`src/rtl/frag_div_unit_pkg.sv`:
```
// frag_div_unit_pkg: control codes, FSM states and ctrl decode for the iterative divider.
package frag_div_unit_pkg;

   localparam logic [3:0] CTRL_DIV  = 4'b1100;
   localparam logic [3:0] CTRL_DIVU = 4'b1101;
   localparam logic [3:0] CTRL_REM  = 4'b1110;
   localparam logic [3:0] CTRL_REMU = 4'b1111;

   typedef enum logic [1:0] {S_IDLE, S_CALC, S_FIX, S_DONE} state_e;

   // Returns {signed_op, rem_op}; codes outside the divide group behave as DIVU.
   function automatic logic [1:0] decode_ctrl(input logic [3:0] c);
      return (c[3:2] == 2'b11) ? {~c[0], c[1]} : 2'b00;
   endfunction

endpackage

```
`src/rtl/frag_div_step.sv`:
```
// frag_div_step: one restoring step, shifting the next dividend bit into the partial remainder.
module frag_div_step #(
   parameter int unsigned XLEN = 32
) (
   input  logic [XLEN-1:0] rem_i,
   input  logic [XLEN-1:0] quo_i,
   input  logic [XLEN-1:0] div_i,
   output logic [XLEN-1:0] rem_o,
   output logic [XLEN-1:0] quo_o
);

   logic [XLEN:0] sh, diff;

   always_comb begin
      sh    = {rem_i, quo_i[XLEN-1]};
      diff  = sh - {1'b0, div_i};
      rem_o = diff[XLEN] ? sh[XLEN-1:0] : diff[XLEN-1:0];
      quo_o = {quo_i[XLEN-2:0], ~diff[XLEN]};
   end

endmodule

```
`src/rtl/frag_div_unit.sv`:
```
// frag_div_unit: multi-cycle restoring divider for DIV/DIVU/REM/REMU with valid/ready handshakes.
module frag_div_unit
   import frag_div_unit_pkg::*;
#(
   parameter int unsigned XLEN         = 32,
   parameter int unsigned TAG_W        = 5,
   parameter int unsigned FAST_SPECIAL = 1
) (
   input  logic             clk,
   input  logic             rst_n,
   input  logic             in_valid,
   output logic             in_ready,
   input  logic [3:0]       in_ctrl,
   input  logic [XLEN-1:0]  in_a,
   input  logic [XLEN-1:0]  in_b,
   input  logic [TAG_W-1:0] in_tag,
   input  logic             flush,
   output logic             out_valid,
   input  logic             out_ready,
   output logic [XLEN-1:0]  out_data,
   output logic [TAG_W-1:0] out_tag,
   output logic             busy
);

   localparam int unsigned    CNT_W   = $clog2(XLEN);
   localparam logic [XLEN-1:0] MIN_INT = {1'b1, {(XLEN-1){1'b0}}};

   state_e           state_q;
   logic [XLEN-1:0]  rem_q, quo_q, div_q, out_data_q;
   logic [XLEN-1:0]  rem_d, quo_d;
   logic [CNT_W-1:0] cnt_q;
   logic [TAG_W-1:0] tag_q;
   logic             is_rem_q, neg_q_q, neg_r_q, div0_q;

   logic             sgn, rem_op, a_neg, b_neg, b_zero, ovf, special;
   logic [XLEN-1:0]  abs_a, abs_b, spec_res, q_fix, r_fix;

   always_comb begin
      {sgn, rem_op} = decode_ctrl(in_ctrl);
      a_neg    = sgn & in_a[XLEN-1];
      b_neg    = sgn & in_b[XLEN-1];
      abs_a    = a_neg ? -in_a : in_a;
      abs_b    = b_neg ? -in_b : in_b;
      b_zero   = in_b == '0;
      ovf      = sgn & (in_a == MIN_INT) & (in_b == '1);
      special  = (b_zero | ovf) & (FAST_SPECIAL != 0);
      spec_res = b_zero ? (rem_op ? in_a : '1) : (rem_op ? '0 : MIN_INT);
      // Iterating on |a|/0 leaves |a| in the remainder, but the quotient must be forced to all ones.
      q_fix    = div0_q ? '1 : (neg_q_q ? -quo_q : quo_q);
      r_fix    = neg_r_q ? -rem_q : rem_q;
   end

   frag_div_step #(.XLEN(XLEN)) u_step (
      .rem_i (rem_q),
      .quo_i (quo_q),
      .div_i (div_q),
      .rem_o (rem_d),
      .quo_o (quo_d)
   );

   always_ff @(posedge clk or negedge rst_n) begin
      if (!rst_n) begin
         state_q    <= S_IDLE;
         rem_q      <= '0;
         quo_q      <= '0;
         div_q      <= '0;
         cnt_q      <= '0;
         tag_q      <= '0;
         out_data_q <= '0;
         is_rem_q   <= 1'b0;
         neg_q_q    <= 1'b0;
         neg_r_q    <= 1'b0;
         div0_q     <= 1'b0;
      end else if (flush) begin
         state_q <= S_IDLE;
      end else begin
         case (state_q)
            S_IDLE: if (in_valid) begin
               tag_q    <= in_tag;
               is_rem_q <= rem_op;
               neg_q_q  <= a_neg ^ b_neg;
               neg_r_q  <= a_neg;
               div0_q   <= b_zero;
               rem_q    <= '0;
               quo_q    <= abs_a;
               div_q    <= abs_b;
               cnt_q    <= CNT_W'(XLEN - 1);
               if (special) out_data_q <= spec_res;
               state_q  <= special ? S_DONE : S_CALC;
            end
            S_CALC: begin
               rem_q <= rem_d;
               quo_q <= quo_d;
               cnt_q <= cnt_q - 1'b1;
               if (cnt_q == '0) state_q <= S_FIX;
            end
            S_FIX: begin
               out_data_q <= is_rem_q ? r_fix : q_fix;
               state_q    <= S_DONE;
            end
            S_DONE: if (out_ready) state_q <= S_IDLE;
            default: state_q <= S_IDLE;
         endcase
      end
   end

   assign in_ready  = state_q == S_IDLE;
   assign out_valid = state_q == S_DONE;
   assign busy      = state_q != S_IDLE;
   assign out_data  = out_data_q;
   assign out_tag   = tag_q;

endmodule
```
`config.mk`:
```
export PLATFORM = asap7
export DESIGN_NAME = frag_div_unit
export DESIGN_NICKNAME = d
export VERILOG_FILES = /design/src/rtl/frag_div_unit_pkg.sv /design/src/rtl/frag_div_step.sv /design/src/rtl/frag_div_unit.sv
export SDC_FILE = /design/constraint.sdc
export NUM_CORES = 1
export LEC_CHECK = 0
export BUFFER_PORTS_ARGS = -buffer_cell BUFx2_ASAP7_75t_R
export CAP_MARGIN = 40
export CORE_MARGIN = 1
export CORE_UTILIZATION = 30
export CORNER = BC
export CTS_CLUSTER_SIZE = 30
export DETAILED_ROUTE_END_ITERATION = 10
export PLACE_DENSITY = 0.51
export SYNTH_ARGS = -nofsm -noshare
export SYNTH_HDL_FRONTEND = slang
export SYNTH_SLANG_ARGS = --single-unit
```
`constraint.sdc`:
```
# times in ps, capacitances in fF
create_clock -name clk -period 410 [get_ports clk]
set_clock_uncertainty 20 [all_clocks]
set_input_delay 61.5 -clock clk [delete_from_list [all_inputs] [get_ports clk]]
set_output_delay 61.5 -clock clk [all_outputs]
set_load 5 [all_outputs]
```
# [Word-level counts from Yosys, hierarchy flattened]
# Cells that the tools add are included.
[word_totals] register_bits=144 latchBits=0 ramBits=0 rom_bits=0 out_inout_bits=40 mem_count=0
[op_classes] add_sub_neg=6 mul=0 div_mod_pow=0 magnitude_cmp=0 n_eq_ne=11 shifts=0 n_mux=26 bitwise_logic=9 n_reduce_logical=10
[op_table] operator="$mux 32" n=14
[op_table] operator="$pmux 32 s2" n=3
[op_table] operator="$neg 32->32" n=4
[op_table] operator="$eq 32x32->1 const B" n=2
[op_table] operator="$sub 33x32->33" n=1
[op_table] operator="$logic_not 32->1" n=1
[op_table] operator="$mux 2" n=6
[op_table] operator="$pmux 5 s2" n=1
[op_table] operator="$reduce_and 3->1" n=3
[op_table] operator="$pmux 2 s4" n=1
[op_table] operator="$eq 2x2->1 const B" n=3
[op_table] operator="$ne 3x2->1 const B" n=2
[op_table] operator="$reduce_bool 2->1" n=3
[op_table] operator="$logic_not 5->1" n=1
[op_table] operator="$mux 5" n=1
[op_table] operator="$sub 5x1->5 const B" n=1
[op_table] operator="$and 1x1->1" n=4
[op_table] operator="$reduce_and 4->1" n=1
[op_table] operator="$ne 3x3->1 const B" n=1
[op_table] operator="$not 1->1" n=3
[op_table] operator="$eq 2x1->1 const B" n=1
[op_table] operator="$logic_not 2->1" n=1
[op_table] operator="$ne 2x1->1 const B" n=1
[op_table] operator="$ne 2x2->1 const B" n=1
[op_table] operator="2 further kinds" n=2

# [Depth between registers and ports, before layout]
# Gate-level depths: netlist of the first run.
[depth] depth_word=9 mapped_depth=14 mapped_depth_nobuf=13

# [Cells and area by module]
# From an unflattened synthesis of the first run, not the netlist that was laid out.
[unflattened] cells_unflattened=1731 hier_area_um2=216.630
[modules_own_cells] mod="frag_div_unit" n_inst=1 cells_each=1247 area_per_inst_um2=164.798
[modules_own_cells] mod="frag_div_step" n_inst=1 cells_each=484 area_per_inst_um2=51.832

# [Worst setup path before layout of the first run]
# OpenSTA, ideal clock, no wires.
[synth_timing] path_type="input to register" start="in in_b[4]" end="reg div_q[25]" setup_ps=14.7 t_arrival_ps=324.8 required_ps=375.3 path_slack_ps=50.5 cell_stages=10 path_cell_list="OR5x1 > OR5x1 > OR2x2 > OR3x1 > OR4x1 > OR3x1 > OR3x1 > NAND2x1 > XNOR2x2 > OA21x2"
[synth_between] elab_chain_cells=2
[synth_lines] item="start, declared" line_no="frag_div_unit.sv:15" text="input logic [XLEN-1:0] in_b,"
[synth_lines] item="$neg 32->32" line_no="frag_div_unit.sv:43" text="abs_b = b_neg ? -in_b : in_b;"
[synth_lines] item="$mux 32" line_no="frag_div_unit.sv:43"
[synth_lines] item="end signal, assigned" line_no="frag_div_unit.sv:86" text="div_q <= abs_b;"
[synth_lines] item="end, declared" line_no="frag_div_unit.sv:29" text="logic [XLEN-1:0] rem_q, quo_q, div_q, out_data_q;"
# No other way between the ends.
# A chain may end at the register's enable or synchronous reset.

# [Worst setup path in the final report of the first run]
[layout_timing] start="reg div_q[0]" end="reg rem_q[29]"
[layout_between] elab_chain_cells=3
[layout_lines] item="$sub 33x32->33" line_no="frag_div_step.sv:16" text="diff = sh - {1'b0, div_i};"
[layout_lines] item="$mux 32" line_no="frag_div_step.sv:17" text="rem_o = diff[XLEN] ? sh[XLEN-1:0] : diff[XLEN-1:0];"
[layout_lines] item="$pmux 32 s2" line_no="frag_div_unit.sv:77" text="case (state_q)"
[layout_lines] item="end signal, assigned" line_no="frag_div_unit.sv:92" text="rem_q <= rem_d;"
[layout_lines] item="end, declared" line_no="frag_div_unit.sv:29"
# No other way between the ends.

==> impl_metrics.ini, run 1 <==
[clock_network]
clkSinkCount = 144
cts_made_buffers = 17
insertion_delay_ps = 63
cts-root-buf = BUFx8
cts_resized = 0
clockBufferDepth = 2
ctsHtreeMaxLevel = 4
hold_buffers = 10
cts_setup_buffers = 0
path_clk_slew_ps = 10
tritoncts = done

[placed_design]
place.gp.congestion = 0.570
dp_hpwl_um = 3960
numPortBuffers = 117
place_ws_ps = 17.2

[setup_path]
reg2reg_setup_slack_ps = 38
crit_required_ps = 435
crit_path_max_fanout = 10
crit_path_start_kind = flop
path_class = reg -> reg
cp.arrival_ps = 397
endpoint_kind = flop

[timing]
post-route-period-util = 0.907
setup_slack_ps = 38.1
max_freq_mhz = 2690
hold_violations = 0
max_slew_margin = 0.550
worstMarginPinSlew_ps = 144
tns_ps = 0
finalCriticalPeriod_ps = 372
final-setup-viol-count = 0
drv_slew = 0
rsz0062_at_grt = false

[finish]
drive_gt1_frac = 0.385
fillCellCount = 3093
antenna_cells = 0
seq_area_um2 = 54.6
multiInputGateArea_um2 = 121
mostFrequentLayoutCells = AO21x1 (161), XNOR2x2 (144), DFFASRHQNx1 (144), TIEHIx1 (144), INVx1 (133)
area_delta_synth_final_pct = 14.3
layout.nets = 1780
final_common_cell = AO21x1

[power_and_ir_drop]
power_density_nw_per_um2 = 11300
total_leakage_power_nw = 136
ir_worst_vdd_mv = 5.24

[logic_synthesis]
seq_area_frac_synth = 0.290
synth_cell_type_count = 40
yosysWarnings = 1
syn-instance-count = 1453
synth.ff_latch_count = 144
synthesis.area_per_instance_um2 = 0.130
syn-cell-area_um2 = 188

[routing]
drc = 0
drt-pass1-iter-count = 4
routed_wl_um = 5180
dr_total_vias = 15028
ant_nets = 0
wire_per_inst_um = 2.73
drt_iter0_markers = 435
vias_per_cell = 7.92

[floorplanning]
core_um2 = 621
start_util = 0.303
num_io_pins = 118
fp-row-count = 92
fp.dieArea_um2 = 732
die_y_um = 27.1
die_x_um = 27.1

[grt]
grt_max_degree = 62
grt_pass1_wl_um = 7660
grt-ovfl-total = 0
first_global_vias = 13035
grt_usage = 0.0848

[worst_hold_path]
worstHoldPathType = in -> async

[status]
outcome = finished, final reports clean

[run]
cap_violations = 0
per-stage QoR:
step                power (W)  utilization  hold slack, ps  instance area [um2]  std cells
finish                0.00242        0.347            5.80                  215       1898
global route          0.00250        0.347            4.87                  215       1898
CTS                   0.00244        0.347            3.85                  215       1898
detailed placement    0.00168        0.333            19.5                  207       1856
global placement      0.00168        0.332            19.3                  206       1854
floorplan             0.00149            -            18.0                  195       1596
metal layers:
metal,routed length (um),up-vias,track usage
M7,0,-,0
M6,0,0,0
M5,63,0,0.0154
M4,435,57,0.0208
M3,2370,829,0.158
M2,2310,8643,0.221
M1,-,5499,-
sequential cells by signal, summed over array words and instances (netlist names), 2 cells and up:
register and count:
out_data 32, quo_q 32, div_q 32, cnt_q 5
out_tag 5, rem_q 32, state_q 2
critical path, stage by stage (launching register included):
cell	delay [ps]
DFFASRHQNx1	45
INVx1	17
NAND2x1	10
FAx1	32
NOR2x1	15
MAJx2	25
OA21x2	20
NOR2x1	14
OAI21x1	15
AO21x1	24
XNOR2x2	33
BUFx3	23
AND5x1	30
OR2x2	14
AO221x1	14
final cells by class:
cell class / count / area share
clock buffers: 26 / 0.0329
inverters: 133 / 0.0270
multi-input cells: 1083 / 0.562
clock inverters: 6 / 0.00217
flip-flops and latches: 144 / 0.254
well taps: 184 / 0.0249
repair buffers: 178 / 0.0682
tie cells: 144 / 0.0293
kinds of logic (layout without fill, tap and decap cells):
| kind of cell | Yosys count | after routing | synth area share |
|---|---|---|---|
| xor+xnor | 176 | 176 | 0.150 |
| flops | 144 | 144 | 0.290 |
| other cells | 1 | 144 | 0.000232 |
| simple gates | 414 | 414 | 0.204 |
| compound gates | 479 | 479 | 0.278 |
| buf+inv | 225 | 343 | 0.0678 |
| fa+ha+maj | 14 | 14 | 0.0101 |
where the power goes:
part	internal [W]	switching (W)	total, W	leakage, nW
sequential	0.000598	0.000138	0.000736	16.4
combinational	0.000462	0.000477	0.000939	112
clock	0.000497	0.000250	0.000747	7.34
total	0.00156	0.000866	0.00242	136
Yosys cell counts, drive strengths merged:
master	n	area share
OR5	5	0.0031
TIEHI	1	0.00023
XOR2	32	0.027
AND3	75	0.035
OR2	22	0.010
DFFASRHQN	144	0.29
OA222	2	0.0019
AO31	4	0.0050
AO211	1	0.0012
NAND3	15	0.013
AND5	13	0.0081
NAND2	75	0.035
OA21	91	0.049
INV	133	0.031
AND4	24	0.013
OA211	56	0.035
FA	1	0.0011
AO21	162	0.075
OR4	10	0.0054
AO33	1	0.00077
AOI21	35	0.022
BUF	92	0.037
AOI211	6	0.0056
OAI21	37	0.023
AO22	9	0.0063
AO32	36	0.022
AND2	82	0.038
XNOR2	144	0.12
NOR2	26	0.012
AO221	34	0.026
MAJ	13	0.0091
AOI22	2	0.0015
OR3	67	0.031
AOI221	3	0.0033
worst paths after layout:
check                                               from                  endpoint  cells after the start
worst max-delay path                div_q[0]$_DFFE_PN0P_     rem_q[29]$_DFFE_PN0P_                     14
max in group asynchronous                          rst_n     div_q[30]$_DFFE_PN0P_                      4
worst max register to register      div_q[0]$_DFFE_PN0P_     rem_q[29]$_DFFE_PN0P_                     14
min in group clk                                 in_b[1]      div_q[1]$_DFFE_PN0P_                      4
worst min register to register  out_data[18]$_DFFE_PN0P_  out_data[18]$_DFFE_PN0P_                      1
worst min-delay path                               rst_n   out_data[7]$_DFFE_PN0P_                      3
Power figures use the tool's default switching activity.
==> run 2, diff against run 1 <==
ABC_AREA = 1   (was not set)
REMOVE_ABC_BUFFERS = 1   (was not set)
==> run 2 against run 1 <==
Net effect:
- power increased by 74%
- sequential cell count is the same
- cell count is 25% higher
- sequential power rose by 41%
- largest power group unchanged
==> impl_metrics.ini, run 2 <==
[setup_path]
endpoint_kind = flop
path_class = reg -> reg
crit_path_max_fanout = 33
cp_common_cell = NAND2x1
slowest_stage = DFFASRHQNx1
crit_path_start_kind = flop
crit_required_ps = 434
path_cells = INVx1 -> OR2x2 -> FAx1 -> INVx1 -> NAND2x1 -> AOI21x1 -> NAND2x1 -> AOI21x1 -> OAI21x1 -> NAND2x1 -> XOR2x2 -> BUFx6f -> NOR2x1 -> OAI21x1
max_stage_delay_ps = 50
cp.arrival_ps = 369

[logic_synthesis]
synthesis.area_per_instance_um2 = 0.118
seq_area_frac_synth = 0.250
yosysWarnings = 1
synthArstFlopShare = 1.00
yosysTopAreaCell = DFFASRHQNx1
ys.flop_type = DFFASRHQNx1
synth_comb_area_leader = compound AO/OA/AOI/OAI gates
syn-cell-area_um2 = 218
synth_cell_type_count = 37
synth_xor_area_frac = 0.0750
synth.ff_latch_count = 144
synthSimpleGateAreaFrac = 0.280
synth.most_common_cell = INVx1
synthAdderAreaFrac = 0.00274
yosys-top-cells-count = INVx1 (243), NOR2x1 (221), OAI21x1 (202), NAND2x1 (186), AOI21x1 (173)
synthTopCellsByArea = DFFASRHQNx1 (25%), OAI21x1 (11%), AOI21x1 (9.3%)
synth_top_area_frac = 0.250
synth_compound_area_frac = 0.312
syn-instance-count = 1849

[finish]
final_common_cell = INVx1
multiInputGateArea_um2 = 146
fillCellCount = 3581
mostFrequentLayoutCells = INVx1 (243), NOR2x1 (220), OAI21x1 (202)
final_cells = 2366
drive_gt1_frac = 0.235
antenna_cells = 0
area_delta_synth_final_pct = 13.1
seq_area_um2 = 54.6
layout.nets = 2185

[power_and_ir_drop]
total_leakage_power_nw = 143
ir_worst_vdd_mv = 6.95
power_density_nw_per_um2 = 17100

[routing]
drc = 0
vias_per_cell = 7.13
wl_m4_um = 428
m2_length_um = 2520
wire_per_inst_um = 2.48
drt_iter0_markers = 222
routed_wl_um = 5860
routed-wl-m3_um = 2780
ant_nets = 0
dr_total_vias = 16873
drt-pass1-iter-count = 4

[clock_network]
cts_setup_buffers = 0
hold_buffers = 22
insertion_delay_ps = 69
path_clk_slew_ps = 11
ctsHtreeMaxLevel = 4
clockBufferDepth = 2
tritoncts = done
cts_resized = 0
clkSinkCount = 144
cts_made_buffers = 17
cts-root-buf = BUFx8

[floorplanning]
fp.dieArea_um2 = 839
core_um2 = 719
num_io_pins = 118
die_y_um = 29.0
fp-row-count = 99
start_util = 0.303
die_x_um = 29.0

[placed_design]
place_ws_ps = 68.0
numPortBuffers = 117
place.gp.congestion = 0.592
dp_hpwl_um = 4720
dp.cells = 2305

[timing]
worstMarginPinSlew_ps = 263
finalCriticalPeriod_ps = 345
setup_slack_ps = 64.9
hold_violations = 0
post-route-period-util = 0.842
rsz0062_at_grt = false
final-setup-viol-count = 0
drv_slew = 0
max_slew_margin = 0.178
max_freq_mhz = 2900

[grt]
grt_pass1_wl_um = 8700
grt-ovfl-total = 0
grt_max_degree = 69
first_global_vias = 15216
grt_usage = 0.0850

[status]
outcome = finished, final reports clean

[run]
cap_violations = 0

[worst_hold_path]
worstHoldPathType = in -> reg
run 2: cell types whose count changed in the layout (fill, tap and decap cells not counted), moves of 63 or more:
cell and change:
NOR2x1 +194, OAI21x1 +165, AOI21x1 +138, NAND2x1 +112, INVx1 +110, XNOR2x2 -105
OR3x1 -63
run 2: kinds of logic after synthesis:
family          Yosys count
compound gates          620
buf+inv                 331
other cells               1
xor+xnor                102
simple gates            647
flops                   144
fa+ha+maj                 4
run 2: report_power, final:
group          switching, W  leakage [nW]  internal [W]  total, W
clock              0.000256          6.64      0.000445  0.000701
combinational       0.00148           120       0.00101   0.00248
sequential         0.000258          16.1      0.000778   0.00104
total               0.00199           143       0.00223   0.00422
run 2: path summary, 6_finish.rpt:
check,startpoint,endpoint,slack [ps],depth (start not counted)
max in group asynchronous,rst_n,div_q[14]$_DFFE_PN0P_,260,7
worst max-delay path,quo_q[31]$_DFFE_PN0P_,rem_q[25]$_DFFE_PN0P_,65,14
worst min-delay path,in_a[26],quo_q[26]$_DFFE_PN0P_,6,5
worst max register to register,quo_q[31]$_DFFE_PN0P_,rem_q[25]$_DFFE_PN0P_,65,14
min in group asynchronous,rst_n,quo_q[21]$_DFFE_PN0P_,13,5
worst min register to register,cnt_q[2]$_DFFE_PN0P_,cnt_q[2]$_DFFE_PN0P_,19,1
run 2: cell type report:
class | instances | share of cell area
Inverter | 243 | 0.0431
Sequential cell | 144 | 0.221
Multi-Input combinational cell | 1373 | 0.592
Tap cell | 248 | 0.0293
Clock buffer | 23 | 0.0252
Timing Repair Buffer | 183 | 0.0607
Tie cell | 144 | 0.0255
Clock inverter | 8 | 0.00260
run 2: stage by stage:
stage	util	hold WS [ps]	cell area [um2]	setup TNS, ps	total power (W)
after CTS	0.343	0.0601	246	0	0.00423
after global placement	0.330	18.4	237	0	0.00350
final	0.343	5.64	247	0	0.00422
after global routing	0.343	1.22	247	0	0.00438
after floorplan	-	17.0	218	-15128	0.00316
after detailed placement	0.331	18.5	238	0	0.00352
run 2: worst max-delay path, delay by kind of cell (launching register included):
family                     cells  cell delay [ps]
and+or+nand+nor                5               85
buffers and inverters          3               67
AOI/OAI and AO/OA              4               56
DFF                            1               50
xor gates and xnor gates       1               26
adders and majority gates      1               15
run 2: layer usage:
| layer | GRT usage | share of wire | vias to the layer above |
|---|---|---|---|
| M1 | - | - | 6404 |
| M2 | 0.210 | 0.43 | 9627 |
| M3 | 0.166 | 0.47 | 741 |
| M4 | 0.0201 | 0.073 | 101 |
| M5 | 0.0191 | 0.023 | 0 |
| M6 | 0 | 0 | 0 |
| M7 | 0 | 0 | - |
==> run 3, diff against run 2 <==
PLACE_DENSITY = 0.52   (was 0.51)
clock period = 280 ps   (was 410 ps; I/O delays follow)
==> run 3 against run 2 <==
Net effect:
- the run now ends with setup timing unresolved
- sequential share of layout area down 2.1 points
- design area increased by 10%
- non-clock buffer count up 284
- setup slack lost 79 ps
- clock power increased by 48%
- register-to-register slack got worse by 79 ps
- worst hold slack worse by 2.1 ps
- critical endpoint is now rem_q[16]$_DFFE_PN0P_
- largest power group unchanged
==> impl_metrics.ini, run 3 (synthesized netlist as in run 2, its figures left out) <==
[status]
outcome = finished with violations
violations = setup timing

[routing]
wl_m4_um = 547
drt-pass1-iter-count = 3
routed_wl_um = 6230
top_layer = M5
routed-wl-m3_um = 2940
m2_length_um = 2640
wire_per_inst_um = 2.35
drt_iter0_markers = 304
dr_total_vias = 18161
ant_nets = 0
vias_per_cell = 6.85
drc = 0

[setup_path]
crit_path_start_kind = flop
slowest_stage = DFFASRHQNx1
path_cells = INVx1 -> OR2x2 -> FAx1 -> INVx1 -> NAND2x1 -> AOI21x1 -> NAND2x1 -> AOI21x1 -> OAI21x1 -> NAND2x1 -> XOR2x2 -> BUFx6f -> NOR2x1 -> OAI21x1
cp_top_family = simple AND/OR/NAND/NOR gates
max_stage_delay_ps = 43
crit_path_max_fanout = 8
path_buf_inv = 3
crit_required_ps = 305
endpoint_kind = flop
path_class = reg -> reg
cp_common_cell = NAND2x1
cp.arrival_ps = 319

[power_and_ir_drop]
power_density_nw_per_um2 = 24600
power_switching_share = 0.460
p_int_w = 0.00363
clkPwrFrac = 0.155
power_w = 0.00671
pwr-share-comb = 0.633
p_switching_w = 0.00308
ir_worst_vdd_mv = 9.89
total_leakage_power_nw = 170
power_frac_seq = 0.212

[floorplanning]
die_x_um = 29.0
fp.dieArea_um2 = 839
start_util = 0.303
die_y_um = 29.0
fp-row-count = 99
core_um2 = 719
num_io_pins = 118

[finish]
final_common_cell = INVx1
drive_gt1_frac = 0.330
final_cells = 2651
postLayoutCoreUtil = 0.379
layout.nets = 2469
antenna_cells = 0
area_delta_synth_final_pct = 24.9
mostFrequentLayoutCells = INVx1 (242), BUFx2 (223), BUFx3 (215)

[timing]
tns_ps = -366
final-setup-viol-count = 33
rsz0062_at_grt = true
hold_violations = 0
max_freq_mhz = 3410
finalCriticalPeriod_ps = 294
worstMarginPinSlew_ps = 175
max_slew_margin = 0.452
post-route-period-util = 1.05
drv_slew = 0
setup_slack_ps = -13.7

[clock_network]
insertion_delay_ps = 65
ctsHtreeMaxLevel = 4
cts-root-buf = BUFx8
clockBufferDepth = 2
path_clk_slew_ps = 12
cts_made_buffers = 17
clkSinkCount = 144
tritoncts = done

[grt]
grt_max_degree = 70
grt-ovfl-total = 0
first_global_vias = 16308
grt_usage = 0.0897
grt_pass1_wl_um = 9210

[placed_design]
numPortBuffers = 117
dp_hpwl_um = 4990
place.gp.congestion = 0.579
dp.cells = 2493

[worst_hold_path]
worstHoldPathType = in -> reg

[run]
cap_violations = 0
## run 3: metal layers
metal  vias up  global-route usage
M7           -                   0
M6           0                   0
M5           0              0.0149
M4          81              0.0234
M3         992               0.172
M2       10117               0.228
M1        6971                   -
## run 3: what timing repair did
item,in CTS,in global routing
setup buffers,1,15
hold endpoints to repair,127,3
pin swaps,0,18
endpoints found under the setup margin,33,52
gates cloned,0,3
hold buffers,104,3
resized for setup,5,17
## run 3: power groups by stage
stage                     sequential, W  clock, W  combinational [W]
final                           0.00142   0.00104            0.00425
after global routing            0.00145   0.00109            0.00443
after CTS                       0.00143   0.00106            0.00416
after detailed placement        0.00145         0            0.00409
after global placement          0.00144         0            0.00407
after floorplan                 0.00149         0            0.00313
## run 3: area by class of cell
cell class              count  area (um2)
flip-flops and latches    144        54.6
clock buffers              19        5.72
fillers                  3654         446
repair buffers            467        39.6
inverters                 243        10.6
multi-input cells        1373         147
clock inverters            13        1.43
well taps                 248        7.23
tie cells                 144        6.30
## run 3: worst register-to-register path: stages (launching register included)
cell,delay [ps]
DFFASRHQNx1,43
INVx1,11
OR2x2,19
FAx1,15
INVx1,14
NAND2x1,12
AOI21x1,10
NAND2x1,16
AOI21x1,12
OAI21x1,12
NAND2x1,11
XOR2x2,37
BUFx6f,22
NOR2x1,11
OAI21x1,10
## run 3: final timing paths
check | startpoint | endpoint | slack [ps] | depth (start not counted)
hold / removal | in_b[9] | div_q[9]$_DFFE_PN0P_ | 4 | 4
min in group asynchronous | rst_n | out_data[20]$_DFFE_PN0P_ | 7 | 5
hold reg to reg | cnt_q[2]$_DFFE_PN0P_ | cnt_q[2]$_DFFE_PN0P_ | 19 | 1
max in group asynchronous | rst_n | rem_q[5]$_DFFE_PN0P_ | 168 | 5
setup / recovery | quo_q[31]$_DFFE_PN0P_ | rem_q[16]$_DFFE_PN0P_ | -14 | 14
setup reg to reg | quo_q[31]$_DFFE_PN0P_ | rem_q[16]$_DFFE_PN0P_ | -14 | 14
## run 3: through the flow
step	area [um2]	setup WS [ps]	hold slack (ps)
2_1_floorplan	218	-469	5.10
3_3_place_gp	255	-8.13	17.8
3_5_place_dp	255	-9.91	18.6
4_1_cts	270	-9.98	0.0348
5_1_grt	272	-22.0	0.636
6_report	272	-13.7	3.57
